### config.mk
export PLATFORM = asap7
export DESIGN_NAME = spi_burst_ctrl
export DESIGN_NICKNAME = d
export VERILOG_FILES = /design/src/rtl/spi_burst_ctrl.sv
export SDC_FILE = /design/constraint.sdc
export NUM_CORES = 1
export LEC_CHECK = 0
export ABC_AREA = 1
export BUFFER_PORTS_ARGS = -buffer_cell BUFx2_ASAP7_75t_R
export CORE_AREA = 1.5 1.5 22.7 22.9
export CORNER = TC
export DETAILED_ROUTE_END_ITERATION = 7
export DIE_AREA = 0 0 24.2 24.4
export PLACE_DENSITY = 0.75
export SLEW_MARGIN = 20
export SYNTH_ARGS = -nofsm -noshare
export SYNTH_HDL_FRONTEND = slang
export SYNTH_SLANG_ARGS = --single-unit
### constraint.sdc
# times in ps, capacitances in fF
create_clock -name clk -period 540 [get_ports clk]
set_input_delay 54 -clock clk [delete_from_list [all_inputs] [get_ports clk]]
set_output_delay 54 -clock clk [all_outputs]
set_load 5 [all_outputs]
### src/rtl/spi_burst_ctrl.sv
// Multi-byte burst sequencer in front of a byte-level SPI master: TX/RX FIFOs,
// one master start per byte, inter-byte idle gap, done watchdog and host abort.
module spi_burst_ctrl #(
    parameter int DEPTH      = 16,
    parameter int GAP_CYCLES = 4,
    parameter int TIMEOUT    = 4096,
    localparam int CW        = $clog2(DEPTH + 1)
) (
    input  logic          clk,
    input  logic          rst_n,
    input  logic [7:0]    tx_data,
    input  logic          tx_valid,
    output logic          tx_ready,
    output logic [CW-1:0] tx_count,
    output logic [7:0]    rx_data,
    output logic          rx_valid,
    input  logic          rx_ready,
    output logic [CW-1:0] rx_count,
    input  logic          go,
    input  logic [7:0]    len,
    input  logic          abort,
    output logic          busy,
    output logic [7:0]    bytes_left,
    output logic          burst_done,
    output logic          err,
    output logic          m_start,
    output logic [7:0]    m_wr_data,
    input  logic [7:0]    m_rd_data,
    input  logic          m_done
);
    localparam int AW = $clog2(DEPTH);
    localparam int GW = $clog2(GAP_CYCLES);
    localparam int WW = $clog2(TIMEOUT);
    localparam logic [CW-1:0] FULL_CNT = CW'(DEPTH);

    typedef enum logic [2:0] {
        S_IDLE, S_LOAD, S_START, S_WAIT, S_GAP, S_FIN
    } state_t;

    state_t        state_q, state_d;
    logic [7:0]    bytes_left_q, bytes_left_d;
    logic [GW-1:0] gap_q, gap_d;
    logic [WW-1:0] wd_q, wd_d;
    logic          err_q, err_d;
    logic [7:0]    m_wr_data_q, m_wr_data_d;

    logic [AW-1:0] tx_wr_ptr_q, tx_wr_ptr_d, tx_rd_ptr_q, tx_rd_ptr_d;
    logic [AW-1:0] rx_wr_ptr_q, rx_wr_ptr_d, rx_rd_ptr_q, rx_rd_ptr_d;
    logic [CW-1:0] tx_count_q, tx_count_d, rx_count_q, rx_count_d;
    logic          tx_push, tx_pop, rx_push, rx_pop;

    logic [7:0] tx_mem [DEPTH];
    logic [7:0] rx_mem [DEPTH];

    assign tx_ready   = (tx_count_q != FULL_CNT);
    assign rx_valid   = (rx_count_q != '0);
    assign tx_push    = tx_valid && tx_ready;
    assign rx_pop     = rx_ready && rx_valid;
    assign rx_data    = rx_mem[rx_rd_ptr_q];
    assign tx_count   = tx_count_q;
    assign rx_count   = rx_count_q;
    assign busy       = (state_q != S_IDLE);
    assign burst_done = (state_q == S_FIN);
    assign m_start    = (state_q == S_START);
    assign err        = err_q;
    assign bytes_left = bytes_left_q;
    assign m_wr_data  = m_wr_data_q;

    // Storage is written per entry; no reset so it maps onto distributed RAM.
    for (genvar gi = 0; gi < DEPTH; gi++) begin : g_mem
        always_ff @(posedge clk) begin
            if (tx_push && (tx_wr_ptr_q == AW'(gi))) tx_mem[gi] <= tx_data;
            if (rx_push && (rx_wr_ptr_q == AW'(gi))) rx_mem[gi] <= m_rd_data;
        end
    end

    always_comb begin
        state_d      = state_q;
        bytes_left_d = bytes_left_q;
        gap_d        = gap_q;
        wd_d         = wd_q;
        err_d        = 1'b0;
        m_wr_data_d  = m_wr_data_q;
        tx_pop       = 1'b0;
        rx_push      = 1'b0;
        case (state_q)
            S_IDLE: begin
                if (go) begin
                    if (len != 8'd0) begin
                        state_d      = S_LOAD;
                        bytes_left_d = len;
                    end else begin
                        err_d = 1'b1;
                    end
                end
            end
            // Requiring RX room here reserves the slot the byte will land in.
            S_LOAD: begin
                if ((tx_count_q != '0) && (rx_count_q != FULL_CNT)) begin
                    tx_pop      = 1'b1;
                    m_wr_data_d = tx_mem[tx_rd_ptr_q];
                    state_d     = S_START;
                end
            end
            S_START: begin
                wd_d    = '0;
                state_d = S_WAIT;
            end
            S_WAIT: begin
                if (m_done) begin
                    rx_push      = 1'b1;
                    bytes_left_d = bytes_left_q - 8'd1;
                    if (bytes_left_q == 8'd1) begin
                        state_d = S_FIN;
                    end else begin
                        state_d = S_GAP;
                        gap_d   = '0;
                    end
                end else if (wd_q == WW'(TIMEOUT - 1)) begin
                    err_d        = 1'b1;
                    bytes_left_d = 8'd0;
                    state_d      = S_IDLE;
                end else begin
                    wd_d = wd_q + 1'b1;
                end
            end
            S_GAP: begin
                if (gap_q == GW'(GAP_CYCLES - 1)) state_d = S_LOAD;
                else                              gap_d   = gap_q + 1'b1;
            end
            S_FIN:   state_d = S_IDLE;
            default: state_d = S_IDLE;
        endcase
        // Abort wins over a same-cycle m_done, watchdog expiry or pending pop.
        if (abort && (state_q != S_IDLE)) begin
            state_d      = S_IDLE;
            bytes_left_d = 8'd0;
            err_d        = 1'b0;
            tx_pop       = 1'b0;
            rx_push      = 1'b0;
            m_wr_data_d  = m_wr_data_q;
        end
    end

    always_comb begin
        tx_wr_ptr_d = tx_push ? tx_wr_ptr_q + 1'b1 : tx_wr_ptr_q;
        tx_rd_ptr_d = tx_pop  ? tx_rd_ptr_q + 1'b1 : tx_rd_ptr_q;
        rx_wr_ptr_d = rx_push ? rx_wr_ptr_q + 1'b1 : rx_wr_ptr_q;
        rx_rd_ptr_d = rx_pop  ? rx_rd_ptr_q + 1'b1 : rx_rd_ptr_q;
        tx_count_d  = tx_count_q + CW'(tx_push) - CW'(tx_pop);
        rx_count_d  = rx_count_q + CW'(rx_push) - CW'(rx_pop);
    end

    always_ff @(posedge clk) begin
        if (!rst_n) begin
            state_q      <= S_IDLE;
            bytes_left_q <= '0;
            gap_q        <= '0;
            wd_q         <= '0;
            err_q        <= 1'b0;
            m_wr_data_q  <= '0;
            tx_wr_ptr_q  <= '0;
            tx_rd_ptr_q  <= '0;
            rx_wr_ptr_q  <= '0;
            rx_rd_ptr_q  <= '0;
            tx_count_q   <= '0;
            rx_count_q   <= '0;
        end else begin
            state_q      <= state_d;
            bytes_left_q <= bytes_left_d;
            gap_q        <= gap_d;
            wd_q         <= wd_d;
            err_q        <= err_d;
            m_wr_data_q  <= m_wr_data_d;
            tx_wr_ptr_q  <= tx_wr_ptr_d;
            tx_rd_ptr_q  <= tx_rd_ptr_d;
            rx_wr_ptr_q  <= rx_wr_ptr_d;
            rx_rd_ptr_q  <= rx_rd_ptr_d;
            tx_count_q   <= tx_count_d;
            rx_count_q   <= rx_count_d;
        end
    end
endmodule

==> metrics.csv, run 1 <==
metric,value,unit
outcome,finished clean,
Pre-antenna DRT Iters,4,
sequential area share after synthesis,42.04,%
clk_skew,10.04,ps
crit path launch type,flop,
Area growth syn-to-layout,5.275,%
Sink Count,320,
"Cell Area, Synth",222.0,um2
Worst Hold Class,in -> reg,
clock buffer depth,3,
number of remaining DRC errors,0,
post-synth cell types,40,
Max VDD drop,0.004917,V
"Net Count, Synth",1721,
TritonCTS clock tree,built,
fin. max-slew vios,0,
worst slew pin tran,229.1,ps
Via density,7.655,
TritonCTS buffer count,40,
Port Buffer Count,70,
CTS resizes,0,
"Avg Cell Area, Syn",0.1315,um2
via count,14500,
Synth top cells by count,"DFFHQNx1, AO21x1, NAND2x1",
Worst-Skew Late Latency,103,ps
Fin. Hold Viols,0,
slew margin rel.,28.40,%
critical path class,reg -> out,
top-count cell post-synth,DFFHQNx1,
asr flop ratio synth,0,%
H-tree level count,2,
GRT Total Usage,8.675,%
final WL,4319,um
Row Count,78,
crit share post-route,92.35,%
ys flop type,DFFHQNx1,
Routed Antenna Nets,0,
share of cells above drive strength 1,26.81,%
die area,590.5,um2
Yosys warning count,1,
post-synthesis register bit count,320,
reg2reg setup slack,106,ps
LEAKAGE,223.0,nW
RSZ-0062 raised after global routing,no,
Clock Tree Root,BUFx4,
Synth area leaders,"DFFHQNx1, AO21x1, OA21x2, NAND2x1, NOR2x1",
Die Width,24.20,um
pwr dens,9681,nW/um2
core footprint,445.8,um2
placed cell count,1803,
"Power, Total",2.262,mW
hold_buf cts,12,
Post-CTS Setup Repair Bufs,0,
Final Non-Filler Cells,1894,
Final Setup Violations,0,
routability cong.,0.5644,
initial core utilization,49.79,%
Crit path arrival time,445,ps
Setup crit end kind,output pin,
vias in the first global route,13140,
"area leader, netlist",DFFHQNx1,
DP HPWL,2793,um
total gr overflow,0,
Critical Path Fanout Max,64,
DRT iter0 DRCs,269,
Worst-path clk slew,15,ps
largest net degree at the start of global routing,65,
Mapped Cells,1688,
Sum Neg Setup Slack,0,ps
first-pass GRT wire length,6744,um
maximum clock frequency,2005,MHz
Die Y,24.40,um
Yosys top cell area share,42.04,%
Tmin final,498.7,ps
max-cap check violation count,0,
fin nets,1741,
WL/cell,2.280,um
I/O pins,71,
worst path required time,486,ps
# diodes,0,
## cell families (layout without fill, tap and decap cells)
logic type,count (synthesis),in the layout,share of synthesized area (%)
XOR/XNOR,14,14,1.012
AO/OA/AOI/OAI,635,635,29.08
buffers and inverters,208,258,6.641
adder cells (fa/ha/maj),2,2,0.1839
AND/OR/NAND/NOR,509,509,21.05
flip-flops,320,320,42.04
## worst max-delay path, stage by stage (launching register included)
cell,delay [ps]
DFFHQNx2,59
BUFx3,84
AO21x1,41
AO21x1,17
AND3x1,29
NOR2x1,11
AO32x1,36
BUFx2,29
## final cells by class
cell class / instances / area (um2)
Tap cell: 156 / 4.549
Multi-Input combinational cell: 1160 / 113.9
Inverter: 84 / 3.820
Sequential cell: 320 / 93.33
Clock buffer: 70 / 10.19
Fill cell: 2179 / 212.1
Timing Repair Buffer: 102 / 7.684
Clock inverter: 2 / 0.1895
## sequential cells by signal (all words and copies together) (netlist names), 5 cells and up, named ones only
register / flops
tx_count: 5
wd_q: 12
m_wr_data: 8
tx_mem: 128
rx_mem: 128
rx_count: 5
bytes_left: 8
## layer usage
layer / routed length (um) / global-route usage, % / part of all wire (%)
M7: 0 / 0 / 0
M6: 0 / 0 / 0
M5: 155 / 2.171 / 3.6
M4: 389 / 1.869 / 9.0
M3: 2118 / 17.81 / 49
M2: 1655 / 20.29 / 38
## power breakdown
part	switching [mW]	total (mW)	internal [mW]
Sequential	0.0716	0.933	0.861
Clock	0.258	0.606	0.348
Combinational	0.396	0.724	0.327
## final timing paths
| check | startpoint | end | depth (start not counted) |
|---|---|---|---|
| worst min register to register | rx_mem[0][0]$_DFFE_PP_ | rx_mem[0][0]$_DFFE_PP_ | 1 |
| worst max-delay path | flop | rx_data[0] | 7 |
| worst min-delay path | tx_data[4] | tx_mem[3][4]$_DFFE_PP_ | 2 |
| worst max register to register | state_q[0]$_SDFFE_PP0P_ | rx_mem[8][3]$_DFFE_PP_ | 8 |
## per-stage QoR
stage	instance area (um2)	utilization [%]	worst slack [ps]	hold slack (ps)
after global placement	221.9	49.78	110.6	51.85
after detailed placement	221.9	49.78	106.0	52.15
final	233.7	52.42	41.32	4.896
after CTS	233.2	52.30	45.83	0.2824
after floorplan	222.0	-	145.8	50.18
after global routing	233.7	52.42	26.78	0.2209
## layout by cell type (no fill, tap or decap), drive strengths merged, types with 5 or more instances in the layout
cell / netlist / layout
DFFHQN: 320 / 320
AO21: 251 / 251
NAND2: 241 / 241
OA21: 205 / 205
BUF: 124 / 172
NOR2: 133 / 133
INV: 84 / 86
AOI21: 78 / 78
OAI21: 63 / 63
AND3: 48 / 48
OR3: 37 / 37
AND2: 32 / 32
XOR2: 13 / 13
NAND3: 12 / 12
OA211: 11 / 11
AO32: 8 / 8
AO22: 8 / 8
AO221: 5 / 5
Note: power is estimated with default switching activity, not from simulation.
==> inputs of run 2 (changes only) <==
- CORE_AREA: 1.5 1.5 22.7 22.9 -> 1 1 22.2 22.4
- DIE_AREA: 0 0 24.2 24.4 -> 0 0 23.2 23.4
- SKIP_CTS_REPAIR_TIMING: unset -> 1
==> run 2 against run 1 <==
Effect of this change: utilization shrank 0.20 points; die area down 8.1%; non-clock buffer count up 3; highest routed layer unchanged.
==> metrics.csv, run 2 (same netlist as run 1, synthesis figures left out) <==
metric,value,unit
Fin. Hold Viols,0,
via count,14380,
Max VDD drop,0.006146,V
Final Util,52.21,%
DP HPWL,2781,um
Port Buffer Count,70,
LEAKAGE,221.9,nW
Pre-antenna DRT Iters,4,
H-tree level count,2,
initial core utilization,49.79,%
DRT iter0 DRCs,292,
maximum clock frequency,2045,MHz
Worst-Skew Late Latency,100,ps
M4 Usage GRT,2.259,%
Flop pwr share,42.1,%
fin. max-slew vios,0,
share of total power in the clock network,25.2,%
gr busiest metal,M2,
final WL,4268,um
Crit path arrival time,435,ps
internal power,1.501,mW
Worst-path clk slew,14,ps
Via density,7.612,
worst path required time,486,ps
TritonCTS clock tree,built,
Die Width,23.20,um
Final Non-Filler Cells,1889,
fin area,232.8,um2
crit path launch type,flop,
largest net degree at the start of global routing,65,
die area,542.9,um2
M4 wire len,371,um
DRT M2 WL,1686,um
Worst Hold Class,in -> reg,
# diodes,0,
crit share post-route,90.57,%
core footprint,445.8,um2
clock buffer depth,3,
DP Area,222.0,um2
Critical Path Fanout Max,64,
Net Sw Power,0.7187,mW
routing usage on M3,19.23,%
Die Y,23.40,um
Final Setup Violations,0,
vias in the first global route,13190,
RSZ-0062 raised after global routing,no,
share of cells above drive strength 1,26.60,%
"commonest non-fill, non-tap cell in the layout",DFFHQNx1,
outcome,finished clean,
TritonCTS buffer count,40,
M2 GRT Util,22.65,%
Routed Antenna Nets,0,
crit-path cells,"BUFx3, AO21x1, AO21x1, AND3x1, NOR2x1, AO32x1, BUFx2",
Sink Count,320,
total gr overflow,0,
Slowest Stage Delay on Critical Path,85,ps
GRT Total Usage,9.426,%
WL/cell,2.259,um
routability cong.,0.5669,
number of remaining DRC errors,0,
critical path class,reg -> out,
Clock Tree Root,BUFx4,
clk_skew,7.783,ps
Comb pwr share,32.6,%
Setup crit end kind,output pin,
Tmin final,489.1,ps
slew margin rel.,33.46,%
most numerous cell on the critical path,AO21x1,
I/O pins,71,
fin nets,1744,
Row Count,78,
WHS,8.865,ps
first-pass GRT wire length,6749,um
Area growth syn-to-layout,4.867,%
Sum Neg Setup Slack,0,ps
most frequent cells in the layout,"DFFHQNx1, AO21x1, NAND2x1",
DR WL M3,2116,um
placed cell count,1804,
critical path's slowest cell,BUFx3,
max-cap check violation count,0,
pwr dens,9535,nW/um2
switching part of the total power,32.38,%
biggest regs,"rx_mem: 128 flops, tx_mem: 128 flops, wd_q: 12 flops",
worst slew pin tran,212.9,ps
==> run 2: stage by stage <==
step | power (mW) | setup slack, ps
after floorplan | 1.573 | 145.8
after global placement | 1.671 | 120.0
after detailed placement | 1.677 | 109.4
after CTS | 2.225 | 51.03
after global routing | 2.292 | 33.74
final | 2.220 | 50.91
==> run 2: layer usage <==
metal | vias to the layer above | part of all wire, %
M7 | - | 0
M6 | 0 | 0
M5 | 0 | 2.2
M4 | 100 | 8.7
M3 | 659 | 50
M2 | 7908 | 40
M1 | 5713 | -
==> run 2: area by class of cell <==
class,instances,area (um2)
multi-input cells,1160,113.9
inverters,84,3.820
clock buffers,60,8.952
fillers,2180,213.0
flip-flops and latches,320,93.33
well taps,156,4.549
clock inverters,4,0.2916
repair buffers,105,7.917
==> run 2: power groups by stage <==
stage	Combinational (mW)	Clock, mW	Sequential [mW]
6_report	0.724	0.560	0.935
5_1_grt	0.759	0.593	0.940
4_1_cts	0.723	0.567	0.935
3_5_place_dp	0.720	0	0.957
3_3_place_gp	0.715	0	0.956
2_1_floorplan	0.627	0	0.946
==> run 2: critical path, delay by kind of cell (launching register included) <==
family                 cells  cell delay, ps
buffers and inverters      2             114
AO/OA/AOI/OAI              3              93
flip-flops                 1              59
AND/OR/NAND/NOR            2              40
==> run 2: worst paths after layout <==
path                                start                 endpoint  slack (ps)  cells past startpoint
setup / recovery                     flop               rx_data[0]          51                      7
hold / removal               m_rd_data[6]   rx_mem[9][6]$_DFFE_PP_           9                      2
setup reg to reg  state_q[0]$_SDFFE_PP0P_   rx_mem[8][4]$_DFFE_PP_         104                      8
hold reg to reg   rx_mem[12][1]$_DFFE_PP_  rx_mem[12][1]$_DFFE_PP_          52                      1
